--- src/rtl/usart_tx_fifo.sv ---
// rtl/usart_tx_fifo.sv - circular byte FIFO feeding the USART transmitter one launch at a time
// Optional: define USART_TX_FIFO_CRLF_EN to append 8'h0A after every transmitted 8'h0D (DATA_BIT=8 only).
module usart_tx_fifo #(
  parameter int DATA_BIT  = 8,
  parameter int ADDR_W    = 4,
  parameter int BUSY_WAIT = 4
) (
  input  logic                clk,
  input  logic                reset,
  input  logic [DATA_BIT-1:0] wr_data,
  input  logic                wr_en,
  input  logic                tx_busy,
  output logic [DATA_BIT-1:0] tx_data,
  output logic                tx_enable,
  output logic [ADDR_W:0]     count,
  output logic                full,
  output logic                empty,
  output logic                overflow,
  input  logic                clr_overflow
);

  localparam int                 WAIT_W    = (BUSY_WAIT < 2) ? 1 : $clog2(BUSY_WAIT);
  localparam logic [WAIT_W-1:0]  WAIT_LAST = WAIT_W'(BUSY_WAIT - 1);
  localparam logic [ADDR_W:0]    DEPTH     = {1'b1, {ADDR_W{1'b0}}};

  typedef enum logic [2:0] {
    IDLE,
    LAUNCH,
    WAIT_BUSY,
    WAIT_DONE
`ifdef USART_TX_FIFO_CRLF_EN
    , LF
`endif
  } state_t;

  state_t              state_q, state_d;
  logic [WAIT_W-1:0]   wait_q, wait_d;
  logic [DATA_BIT-1:0] mem [2**ADDR_W];
  logic [ADDR_W-1:0]   wr_ptr, rd_ptr;
  logic                wr_ok;
  logic                pop;
`ifdef USART_TX_FIFO_CRLF_EN
  logic                lf_launch;
`endif

  assign full  = (count == DEPTH);
  assign empty = (count == '0);
  // full is the registered value, so a pop in this cycle cannot rescue a write
  assign wr_ok = wr_en && !full;

  always_ff @(posedge clk or negedge reset) begin
    if (!reset) begin
      state_q <= IDLE;
      wait_q  <= '0;
    end else begin
      state_q <= state_d;
      wait_q  <= wait_d;
    end
  end

  always_comb begin
    state_d = state_q;
    wait_d  = wait_q;
    pop     = 1'b0;
`ifdef USART_TX_FIFO_CRLF_EN
    lf_launch = 1'b0;
`endif
    case (state_q)
      IDLE: begin
        if (count != '0 && !tx_busy) state_d = LAUNCH;
      end
      LAUNCH: begin
        pop     = 1'b1;
        wait_d  = '0;
        state_d = WAIT_BUSY;
      end
      WAIT_BUSY: begin
        if (tx_busy)                 state_d = WAIT_DONE;
        else if (wait_q == WAIT_LAST) state_d = IDLE;
        else                         wait_d  = wait_q + 1'b1;
      end
      WAIT_DONE: begin
        if (!tx_busy) begin
          state_d = IDLE;
`ifdef USART_TX_FIFO_CRLF_EN
          if (tx_data == DATA_BIT'(8'h0D)) state_d = LF;
`endif
        end
      end
`ifdef USART_TX_FIFO_CRLF_EN
      LF: begin
        lf_launch = 1'b1;
        wait_d    = '0;
        state_d   = WAIT_BUSY;
      end
`endif
      default: state_d = IDLE;
    endcase
  end

  always_ff @(posedge clk) begin
    if (wr_ok) mem[wr_ptr] <= wr_data;
  end

  always_ff @(posedge clk or negedge reset) begin
    if (!reset) begin
      wr_ptr    <= '0;
      rd_ptr    <= '0;
      count     <= '0;
      tx_data   <= '0;
      tx_enable <= 1'b0;
      overflow  <= 1'b0;
    end else begin
      if (wr_ok) wr_ptr <= wr_ptr + 1'b1;
      if (pop)   rd_ptr <= rd_ptr + 1'b1;
      case ({wr_ok, pop})
        2'b10:   count <= count + 1'b1;
        2'b01:   count <= count - 1'b1;
        default: count <= count;
      endcase
      if (wr_en && full)     overflow <= 1'b1;
      else if (clr_overflow) overflow <= 1'b0;
`ifdef USART_TX_FIFO_CRLF_EN
      tx_enable <= pop || lf_launch;
      if (pop)            tx_data <= mem[rd_ptr];
      else if (lf_launch) tx_data <= DATA_BIT'(8'h0A);
`else
      tx_enable <= pop;
      if (pop) tx_data <= mem[rd_ptr];
`endif
    end
  end

endmodule

--- config.mk ---
export PLATFORM = ihp-sg13g2
export DESIGN_NAME = usart_tx_fifo
export DESIGN_NICKNAME = d
export VERILOG_FILES = /design/src/rtl/usart_tx_fifo.sv
export SDC_FILE = /design/constraint.sdc
export NUM_CORES = 1
export LEC_CHECK = 0
export BUFFER_PORTS_ARGS = -buffer_cell sg13g2_buf_2
export CORE_MARGIN = 20
export CORE_UTILIZATION = 65
export CTS_CLUSTER_DIAMETER = 150
export DETAILED_ROUTE_END_ITERATION = 6
export MAX_ROUTING_LAYER = Metal4
export PLACE_DENSITY_LB_ADDON = 0.08
export SLEW_MARGIN = 20
export SYNTH_ARGS = -nofsm -noshare
export SYNTH_HDL_FRONTEND = slang
export SYNTH_SLANG_ARGS = --single-unit
--- constraint.sdc ---
create_clock -name clk -period 2.02 [get_ports clk]
set_input_delay 0.404 -clock clk [delete_from_list [all_inputs] [get_ports clk]]
set_output_delay 0.404 -clock clk [all_outputs]
set_load 0.02 [all_outputs]
# [Yosys cells after proc, flatten, opt, wreduce, memory -nomap -nowiden]
# Memories as Yosys holds them, arrays and structs flattened. A register that Yosys moved wholly into a read port is not among the register bits.
# Index checks and enable logic that the tools add are counted.
[op_classes] n_addsub=5 n_mux=14 n_eq_ne=12 reduce_logical=14
[ops] cell="$mux W3" n=4
[ops] cell="$pmux W3 S4" n=1
[ops] cell="$pmux W5 S2" n=1
[ops] cell="$add A4 B1 Y4 const B" n=2
[ops] cell="$ne A2 B2 Y1 const B" n=4
[ops] cell="$eq A3 B2 Y1 const B" n=2
[ops] cell="$reduce_and A3 Y1" n=2
[ops] cell="$reduce_bool A2 Y1" n=3
[ops] cell="$add A5 B1 Y5 const B" n=1
[ops] cell="$eq A5 B5 Y1 const B" n=1
[ops] cell="$logic_not A5 Y1" n=1
[ops] cell="$mux W1" n=5
[ops] cell="$reduce_bool A5 Y1" n=1
[ops] cell="$sub A5 B1 Y5 const B" n=1
[ops] cell="$eq A2 B2 Y1 const B" n=2
[ops] cell="$mux W2" n=2
[ops] cell="$pmux W2 S2" n=1
[ops] cell="$eq A3 B1 Y1 const B" n=1
[ops] cell="$logic_and A1 B1 Y1" n=3
[ops] cell="$logic_not A1 Y1" n=3
[ops] cell="$logic_not A3 Y1" n=1
[ops] cell="$ne A3 B3 Y1 const B" n=1
[ops] cell="$add A2 B1 Y2 const B" n=1
[ops] cell="$eq A2 B1 Y1 const B" n=1
[totals] ram_bits=128 reg_bits=20 input_bits=13 memories=1 elab_cells=53 output_inout_bits=17
[memory_table] memory="mem" depth=16 width=8 rd=1 rd_clocked_by_memory_dff=1 wr=1 line="38" rtl="logic [DATA_BIT-1:0] mem [2**ADDR_W];"

# [Depth between registers and ports, before layout]
# Gate-level depths: netlist of run 1.
[logic_depth] depth_word=5 ltp_mapped=8 ltp_nobuf=5

# [Worst setup path after synthesis of run 1]
# Ideal clock, no wire load.
[synth_timing] path_kind="input to register" from="input port wr_en" to="memory mem[12][0]" setup_slack_ps=794 arrival_ps=1104 required_time_ps=1898 path_stages=6 path_cell_list="inv_1 -> a21o_1 -> buf_8 -> nor4_1 -> buf_4 -> mux2_1"
[synth_between] elab_chain_len=3
[synth_rtl] item="start, declared" line="11" rtl="input logic wr_en,"
[synth_rtl] item="$logic_and A1 B1 Y1" line="49" rtl="assign wr_ok = wr_en && !full;"
[synth_rtl] item="$mux W1" line="102" rtl="if (wr_ok) mem[wr_ptr] <= wr_data;"
[synth_rtl] item="$mux W1 (not written as such)" line="102"
[synth_rtl] item="end, declared" line="38"
# Every way passes these cells.

# [Worst setup path in the final report of run 1]
[layout_timing] from="register count[0]" to="memory mem[14][0]"
[layout_between] elab_chain_len=5
[layout_rtl] item="start, declared" line="15" rtl="output logic [ADDR_W:0] count,"
[layout_rtl] item="start signal, assigned" line="117" rtl="2'b10: count <= count + 1'b1;"
[layout_rtl] item="start signal, assigned" line="118" rtl="2'b01: count <= count - 1'b1;"
[layout_rtl] item="start signal, assigned" line="119" rtl="default: count <= count;"
[layout_rtl] item="$eq A5 B5 Y1" line="46" rtl="assign full = (count == DEPTH);"
[layout_rtl] item="$logic_not A1 Y1" line="49"
[layout_rtl] item="$logic_and A1 B1 Y1" line="49"
[layout_rtl] item="$mux W1" line="102"
[layout_rtl] item="$mux W1 (not written as such)" line="102"
# Every way passes these cells.

==> metrics.txt, run 1 <==
DRC 0; clock-pin slew on the worst setup and hold paths 0.03 ns; Synth top area share 0.5675; Hold Vio Cnt, Final 0; layout cell share with drive strength beyond 1 0.1129; antenna cells 0; Max-slew headroom 0.8559; root buf cell buf_8; Routed Metal4 length 1026 um; port bufs 29; Syn-to-layout area delta 18.58%; Main synth FF type dfrbpq_1; Setup CP Type flip-flop to flip-flop; type of origin of the critical path flip-flop; top cells by area, synth dfrbpq_1, mux2_1, mux4_1; crit end category flip-flop; wire length on Metal3 9529 um; Tmin final 1.574 ns; WP data required 2.26 ns; Final nets 754; post-synth cell types 30; max cap viols 0; Die H 183.5 um; Metal3 usage 0.1379; crit path cell chain nor4_2, a21oi_2, buf_1, nand4_1, buf_1, mux2_1; fin. max-slew vios 0; Die W 183.5 um; Pwr per Cell Area 849.2 nW/um2; CP Data Arrival Time 1.82 ns; post-synth top area cell dfrbpq_1; Setup Fix Bufs, Post-CTS 0; Placer Congestion 0.6024; I/O pin cnt 30; max incr delay on CP 0.31 ns; Synth Register Bits 155; Metal2 wire length 11,270 um; CTS Hold Bufs 0; Syn Inst Count 530; crit-path max FO 8; fin crit share 0.7790; DRT iter0 DRCs 235; Vias/cell 6.103; Core Rows 37; largest net degree at the start of global routing 17; Max Root-Sink Buffers 3; register area share after synthesis 0.5675; layer with the highest usage Metal2; drt total wl 21,830 um; Worst Hold Class input port to flip-flop; Max Clock Freq 635.5 MHz; Synth Warn # 1; RSZ-0062 raised after global routing false; grt Metal2 use 0.2249; Crit-path slowest cell buf_1; most used cell, CP buf_1; final core occ 0.7931; CTS Sinks 155; # resized after CTS 0; GRT Util Overall 0.1238; HPWL after DPL 15,610 um; final antenna-violating net count 0; Avg WL per Cell 29.34 um; Leakage 393.6 nW; syn avg cell area 25.25 um2; core box area 20,010 um2; Syn Std Cell Area 13,380 um2; initial antenna violation count 0; first-pass GRT wire length 34,090 um; actual slew at the worst max-slew pin 0.3613 ns; total congestion overflow 0; Setup TNS 0 ns; GRT Metal4 Usage 0.004289; initial core utilization 0.6689; CTS tree built; Final Setup Violations 0; Initial DRT Pass Iterations 4; total number of vias 4,541; H-tree levels 5; Clock Skew 0.007853 ns; maximum vdd drop 46.29 mV; CTS Buf Count 49; Clock Latency Late Sink 0.37 ns; die area 33,660 um2; vias in the first global route 4,844; outcome complete, but fails checks; failing checks max-fanout violations; # Taps 0; pins over their fanout limit 1
## synth_stat cells (all sizes together), types with 2 or more instances
cell,count
nand2b,13
nor2b,2
inv,9
a22oi,7
a21o,3
a21oi,11
o21ai,14
and2,12
nor2,5
nand3,13
mux4,24
nor4,7
nand2,8
xnor2,10
mux2,159
buf,59
dfrbpq,155
nand4,11
nor3,2
xor2,2
or3,2
## critical path, delay by kind of cell (launching register included)
kind / cells / cell delay (ns)
AO/OA/AOI/OAI: 1 / 0.19
flip-flops: 1 / 0.24
AND/OR/NAND/NOR: 2 / 0.33
buffers and inverters: 2 / 0.46
multiplexers: 1 / 0.24
## power by group
group	total (W)	switching, W	internal, W
Sequential	0.00687	0.000649	0.00622
Clock	0.00337	0.00102	0.00235
Combinational	0.00324	0.00128	0.00196
Total	0.0135	0.00295	0.0105
## layout make-up
type / instances / area [um2]
Tie cell: 128 / 929.0
Timing Repair Buffer: 92 / 725.8
Clock inverter: 5 / 27.22
Fill cell: 697 / 4139
Clock buffer: 49 / 1504
Multi-Input combinational cell: 306 / 5037
Inverter: 9 / 50.80
Sequential cell: 155 / 7593
## registers in the layout, summed over array words and instances (netlist names)
| register | cells |
|---|---|
| wait_q | 2 |
| wr_ptr | 4 |
| overflow | 1 |
| count | 5 |
| tx_enable | 1 |
| rd_ptr | 4 |
| mem | 128 |
| tx_data | 8 |
| state_q | 2 |
## logic make-up (layout without fill, tap and decap cells)
| family | count (synthesis) | count (layout) | synth area share |
|---|---|---|---|
| muxes | 183 | 183 | 0.2839 |
| DFF | 155 | 155 | 0.5675 |
| AOI/OAI and AO/OA | 35 | 35 | 0.02588 |
| xor gates and xnor gates | 12 | 12 | 0.01302 |
| buffers and inverters | 68 | 155 | 0.05559 |
| and+or+nand+nor | 76 | 76 | 0.05356 |
| other | 1 | 128 | 0.0005424 |
## through the flow
step / power [W] / hold WS [ns] / setup slack, ns / area, um2 / std cells
floorplan: 0.009389 / 0.2673 / 0.7940 / 14300 / 657
global placement: 0.009956 / 0.2796 / 0.4151 / 14340 / 690
detailed placement: 0.01011 / 0.2883 / 0.3308 / 14340 / 690
CTS: 0.01352 / 0.2127 / 0.4481 / 15870 / 744
global route: 0.01400 / 0.2137 / 0.3222 / 15870 / 744
finish: 0.01347 / 0.2246 / 0.4463 / 15870 / 744
## placed cells by master (no fill, tap or decap), drive strengths merged, types with 5 or more instances in the layout
cell type	count
mux2	159
xnor2	10
tiehi	128
nand2b	13
a22oi	7
o21ai	14
dfrbpq	155
mux4	24
nor4	7
nand3	13
nor2	5
a21oi	11
nand4	11
inv	14
buf	141
nand2	8
and2	12
## path summary, 6_finish.rpt
check,startpoint,endpoint,slack [ns],cells past startpoint
worst max-delay path,count[0],mem[14][0],0.45,6
worst max register to register,count[0],mem[14][0],0.45,6
max in group asynchronous,reset,wait_q[1],1.32,3
worst min-delay path,clr_overflow,overflow,0.22,3
worst min register to register,rd_ptr[3],rd_ptr[3],0.29,1
min in group asynchronous,reset,count[0],0.27,1
## metal layers
metal	part of all wire	up-vias
Metal5	0	-
Metal4	0.047	0
Metal3	0.44	121
Metal1	-	2342
Metal2	0.52	2078
Power figures use the tool's default switching activity.
==> inputs of run 2 (changes only) <==
- CORE_UTILIZATION: 65 -> 61
- clock period: 2.02 -> 1.6 ns (I/O delays scaled with it)
==> run 2 against run 1 <==
  * The flow still finishes with violations (max-fanout violations)
  * Cell count rose by 0.13%
  * Highest routed layer unchanged
  * Flip-flop and latch count did not move
  * Routed wire length rose by 3.2%
==> metrics.txt, run 2 (synthesis gave the netlist of run 1 again) <==
Hold Vio Cnt, Final 0 (unchanged); Pwr per Cell Area 1074 nW/um2 (+26%); Core Rows 38 (+2.7%); register area 7593 um2 (unchanged); Metal2 wire length 12,170 um (+8.0%); worst path bufs/invs 2 (unchanged); Layout fillers 809 (+16%); outcome complete, but fails checks; Setup Fix Bufs, Post-CTS 0 (unchanged); most frequent cells in the layout mux2_1, dfrbpq_1, tiehi; Setup CP Type flip-flop to flip-flop; total congestion overflow 0 (unchanged); I/O pin cnt 30 (unchanged); CP Data Arrival Time 1.74 ns (-0.08 ns); die area 35,390 um2 (+5.1%); Vias/cell 6.148 (+0.72%); top flop regs mem x128, tx_data x8, count x5; pins over their fanout limit 1 (unchanged); crit end category flip-flop; max incr delay on CP 0.28 ns (-0.03 ns); RSZ-0062 raised after global routing false; largest net degree at the start of global routing 17 (unchanged); CP delay by family, top buffers and inverters; Worst Hold Class input port to flip-flop; commonest non-fill, non-tap cell in the layout mux2_1; crit path cell chain nor4_2, a21oi_2, buf_1, nand3_1, buf_1, mux2_1; WP data required 1.85 ns (-0.41 ns); crit-path max FO 8 (unchanged); final hold slack 0.1474 ns (-0.07723 ns); layout cell share with drive strength beyond 1 0.1356 (+0.02267); most used cell, CP buf_1; type of origin of the critical path flip-flop; core box area 21,240 um2 (+6.1%); actual slew at the worst max-slew pin 0.3178 ns (-0.04352 ns); failing checks max-fanout violations; first-pass GRT wire length 34,790 um (+2.0%); wire length on Metal3 9813 um (+3.0%); initial antenna violation count 0 (unchanged); Leakage 465.5 nW (+18%); fin crit share 0.9329 (+0.1539); total number of vias 4,580 (+0.86%); Top reg by flops mem; DRC 0 (unchanged); HPWL after DPL 15,720 um (+0.72%); clock-pin slew on the worst setup and hold paths 0.03 ns (about the same); Clock Skew 0.008575 ns (+0.0007215 ns); root buf cell buf_8; Max Clock Freq 669.9 MHz (+5.4%); initial core utilization 0.6301 (-0.03875); vias in the first global route 4,941 (+2.0%); area of the multi-input gates 5037 um2 (unchanged); Tmin final 1.493 ns (-0.08097 ns); max cap viols 0 (unchanged); Max Root-Sink Buffers 3 (unchanged); H-tree levels 5 (unchanged); Crit-path slowest cell buf_1; antenna cells 0 (unchanged); port bufs 29 (unchanged); Placer Congestion 0.6124 (+1.7%); Syn-to-layout area delta 18.90%; DP Cell Count 691 (+0.14%); Final Setup Violations 0 (unchanged); Setup TNS 0 ns (unchanged); max reg flops 128 (unchanged); # Taps 0 (unchanged); Final nets 755 (+0.13%); Initial DRT Pass Iterations 4 (unchanged); Die H 188.1 um (+2.5%); total power 0.01708 W (+27%); Routed Metal4 length 551 um (-46%); fin. max-slew vios 0 (unchanged); maximum vdd drop 12.16 mV (-74%); Avg WL per Cell 30.24 um (+3.1%); drt total wl 22,530 um (+3.2%); Max-slew headroom 0.8733 (+0.01736); GRT Util Overall 0.1199 (-0.003891); Layout Cells excl Fill 745 (+0.13%); final antenna-violating net count 0 (unchanged); final core occ 0.7492 (-0.04389); DRT iter0 DRCs 226 (-3.8%); Clock Latency Late Sink 0.37 ns (about the same); Die W 188.1 um (+2.5%); CTS Sinks 155 (unchanged); CTS Buf Count 49 (unchanged); CTS tree built
## run 2: changes by cell type in the layout (fill, tap and decap cells not counted), sizes merged
cell | previous run | this run
buf | 141 | 142
## run 2: final cells by class
class | count | share of cell area
inverter | 9 | 0.003193
sequential | 155 | 0.4772
multi-input combinational | 306 | 0.3166
timing repair buffer | 93 | 0.04835
clock buffer | 49 | 0.09454
tie | 128 | 0.05839
clock inverter | 5 | 0.001711
## run 2: metrics by stage
step           setup WS, ns  cell area [um2]
3_3_place_gp         0.1323            14380
5_1_grt             0.04143            15910
2_1_floorplan        0.3844            14300
3_5_place_dp        0.08022            14380
6_report             0.1073            15910
4_1_cts             0.08985            15910
## run 2: tightest hold or removal path: cells and delay by family
family / cells / cell delay (ns)
AO/OA/AOI/OAI: 1 / 0.08
buffers and inverters: 1 / 0.05
AND/OR/NAND/NOR: 1 / 0.03
## run 2: where the power goes
group	total, W	internal, W	switching, W
combinational	0.00417	0.00249	0.00167
sequential	0.00862	0.00785	0.000777
clock	0.00429	0.00297	0.00132
## run 2: worst paths after layout
check	from	end	slack, ns	cells past startpoint
worst max-delay path	count[2]	mem[9][7]	0.11	6
worst min-delay path	clr_overflow	overflow	0.15	3
worst max register to register	count[2]	mem[9][7]	0.11	6
worst min register to register	rd_ptr[3]	rd_ptr[3]	0.31	1
max in group asynchronous	reset	wait_q[0]	0.98	3
min in group asynchronous	reset	count[2]	0.19	1
## run 2: metal layers
layer / vias up / part of all wire / GRT usage
Metal2: 2134 / 0.54 / 0.2194
Metal1: 2350 / - / -
Metal4: 0 / 0.024 / 0.002766
Metal5: - / 0 / -
Metal3: 96 / 0.44 / 0.1334
## run 2: timing repair
action	CTS	global route
hold endpoints to repair	0	0
hold buffers	0	0
endpoints found under the setup margin	0	4
resized for setup	0	1
==> inputs of run 3 (changes only) <==
- ABC_AREA: not set -> 1
- CORE_UTILIZATION: 61 -> 42
==> run 3 against run 2 <==
  * Clock skew rose by 0.0039 ns
  * Sequential share of layout area shrank 0.72 points
  * Register-to-register slack gained 0.05 ns
  * Non-clock buffer count grew 34
  * First-iteration DRC count up 1.8%
  * Combinational power is 2% lower
  * Critical path depth up 2
  * Setup slack improved by 0.052 ns
  * Routed wire length rose by 17%
  * The run still ends with max-fanout violations unresolved
  * Cell count rose by 41%
  * Largest power group unchanged
  * Hold slack got worse by 0.050 ns
==> metrics.txt, run 3 <==
GRT Metal4 Usage 0.001121 (-0.001644); CTS Sinks 155 (unchanged); first-pass GRT wire length 41,500 um (+19%); layout cell share with drive strength beyond 1 0.1082 (-0.02741); WP data required 1.84 ns (about the same); initial antenna violation count 0 (unchanged); port bufs 29 (unchanged); pins over their fanout limit 1 (unchanged); Synth top area share 0.5796 (+0.01212); root buf cell buf_8; Die W 216.6 um (+15%); crit path cell chain nor2_2, nand3_1, nand2_2, buf_1, nor3_2, nand2_1, buf_1, o21ai_1; register area share after synthesis 0.5796 (+0.01212); CP Data Arrival Time 1.68 ns (-0.06 ns); Syn Std Cell Area 13,100 um2 (-2.1%); vias in the first global route 6,254 (+27%); GRT Util Overall 0.1061 (-0.01374); actual slew at the worst max-slew pin 0.3122 ns (-0.005548 ns); Setup Fix Bufs, Post-CTS 0 (unchanged); top cells by area, synth dfrbpq_1, o21ai_1, nand2_1; Setup CP Type flip-flop to flip-flop; fin. max-slew vios 0 (unchanged); maximum vdd drop 19.28 mV (+59%); drt total wl 26,320 um (+17%); I/O pin cnt 30 (unchanged); Logic pwr share 0.242 (-0.002); total number of vias 6,046 (+32%); Tmin final 1.441 ns (-0.05181 ns); core box area 30,630 um2 (+44%); Top reg by flops mem; sw power 0.004432 W (+18%); post-route cell area 16,160 um2 (+1.5%); initial core utilization 0.4277 (-0.2024); CTS Hold Bufs 0 (unchanged); Vias/cell 5.736 (-6.7%); commonest non-fill, non-tap cell in the layout nand2_1; Syn Inst Count 794 (+50%); # Taps 0 (unchanged); Placer Congestion 0.6168 (+0.72%); largest net degree at the start of global routing 17 (unchanged); total congestion overflow 0 (unchanged); failing checks max-fanout violations; antenna cells 0 (unchanged); Hold Vio Cnt, Final 0 (unchanged); register share of total power 0.501 (-0.004); max incr delay on CP 0.23 ns (-0.05 ns); Crit-path slowest cell dfrbpq_1; Clock Skew 0.01247 ns (+0.003900 ns); main combinational cell family by area after synthesis simple AND/OR/NAND/NOR gates; max reg flops 128 (unchanged); most used cell, CP buf_1; DRC 0 (unchanged); Final nets 1,064 (+41%); Final Setup Violations 0 (unchanged); layer with the highest usage Metal2; Avg WL per Cell 24.97 um (-17%); Metal3 usage 0.1223 (-0.01110); most frequent cells in the layout nand2_1, dfrbpq_1, o21ai_1; final antenna-violating net count 0 (unchanged); HPWL after DPL 20,190 um (+28%); mux cell area share after synthesis 0 (-0.2839); H-tree levels 5 (unchanged); Sw Ratio 0.2643 (+0.04374); top flop regs mem x128, tx_data x8, count x5; post-synth cell types 25 (-17%); Core Rows 46 (+21%); Synth Register Bits 155 (unchanged); Main synth FF type dfrbpq_1; CTS Buf Count 49 (unchanged); die area 46,920 um2 (+33%); # resized after CTS 0 (unchanged); clock-pin slew on the worst setup and hold paths 0.03 ns (about the same); Pwr per Cell Area 1038 nW/um2 (-3.3%); Setup TNS 0 ns (unchanged); Max-slew headroom 0.8755 (+0.002213); Max Clock Freq 694.0 MHz (+3.6%); Die H 216.6 um (+15%); Worst Hold Class input port to flip-flop; type of origin of the critical path flip-flop; Layout fillers 1,724 (+110%); Leakage 1002 nW (+120%); Synth Warn # 1 (unchanged); Placed Area 14,620 um2 (+1.7%); outcome complete, but fails checks; CTS tree built; Clock Latency Late Sink 0.38 ns (about the same); syn avg cell area 16.50 um2 (-35%); clock share of power 0.256 (+0.005); crit end category flip-flop; Max Root-Sink Buffers 3 (unchanged); DRT iter0 DRCs 230 (+1.8%); max cap viols 0 (unchanged); xor/xnor cell area share of the yosys netlist 0.007756 (-0.005262); Initial DRT Pass Iterations 4 (unchanged); synth cell count leaders nand2_1, dfrbpq_1, o21ai_1, nand3_1, nand2b_1; Syn-to-layout area delta 23.31%; RSZ-0062 raised after global routing false; fin crit share 0.9005 (-0.03238); crit-path max FO 8 (unchanged); grt Metal2 use 0.1902 (-0.02913); simple-gate share of the synthesized area 0.2220 (+0.1684); internal cell power 0.01234 W (-7.3%); top-count cell post-synth nand2_1; post-synth top area cell dfrbpq_1; post-synthesis compound-gate area fraction 0.1454 (+0.1195)
run 3: changes by cell type after synthesis, sizes merged, moves of 10 or more:
cell,previous run,this run
a21oi,11,35
a22oi,7,17
and2,12,2
buf,59,48
inv,9,33
mux2,159,0
mux4,24,0
nand2,8,178
nand2b,13,61
nand3,13,75
nand4,11,0
nor2,5,19
o21ai,14,141
run 3: kinds of logic after synthesis:
| family | count (synthesis) |
|---|---|
| AOI/OAI and AO/OA | 202 |
| xor gates and xnor gates | 7 |
| buffers and inverters | 81 |
| DFF | 155 |
| other | 1 |
| and+or+nand+nor | 348 |
run 3: final timing paths:
check | start | endpoint | slack (ns) | cells after the start
worst max-delay path | count[2] | mem[9][1] | 0.16 | 8
worst min-delay path | clr_overflow | overflow | 0.1 | 2
worst max register to register | count[2] | mem[9][1] | 0.16 | 8
min in group asynchronous | reset | wr_ptr[0] | 0.16 | 1
max in group asynchronous | reset | tx_data[3] | 1.06 | 2
worst min register to register | wait_q[1] | wait_q[1] | 0.28 | 2
run 3: power by group through the flow:
stage / Clock, W / Combinational, W / Sequential (W)
after floorplan: 0 / 0.00283 / 0.00828
after global placement: 0 / 0.00398 / 0.00842
after detailed placement: 0 / 0.00407 / 0.00846
after CTS: 0.00434 / 0.00409 / 0.00843
after global routing: 0.00453 / 0.00461 / 0.00855
final: 0.00430 / 0.00407 / 0.00840
run 3: cell type report:
class,instances,area (um2),share of cell area
Tie cell,128,929.0,0.05750
Sequential cell,155,7593,0.4700
Timing Repair Buffer,127,1007,0.06233
Clock buffer,49,1504,0.09310
Inverter,33,179.6,0.01112
Multi-Input combinational cell,557,4915,0.3042
Clock inverter,5,27.22,0.001685
run 3: through the flow:
| stage | total power, W | utilization | hold slack [ns] | instances | setup slack [ns] |
|---|---|---|---|---|---|
| after floorplan | 0.01111 | - | 0.2618 | 921 | 0.3344 |
| after global placement | 0.01241 | 0.4774 | 0.2742 | 1000 | 0.1904 |
| after detailed placement | 0.01253 | 0.4774 | 0.2745 | 1000 | 0.1560 |
| after CTS | 0.01686 | 0.5274 | 0.06538 | 1054 | 0.1410 |
| after global routing | 0.01770 | 0.5274 | 0.06025 | 1054 | 0.02636 |
| final | 0.01677 | 0.5274 | 0.09703 | 1054 | 0.1591 |
run 3: layer usage:
layer / wire, um / share of wire
Metal5: 0 / 0
Metal4: 555 / 0.021
Metal3: 11780 / 0.45
Metal2: 13990 / 0.53
run 3: worst max-delay path: cells and delay by family (launching register included):
kind	cells	cell delay, ns
AND/OR/NAND/NOR	5	0.62
flip-flops	1	0.23
AO/OA/AOI/OAI	1	0.11
buffers and inverters	2	0.33
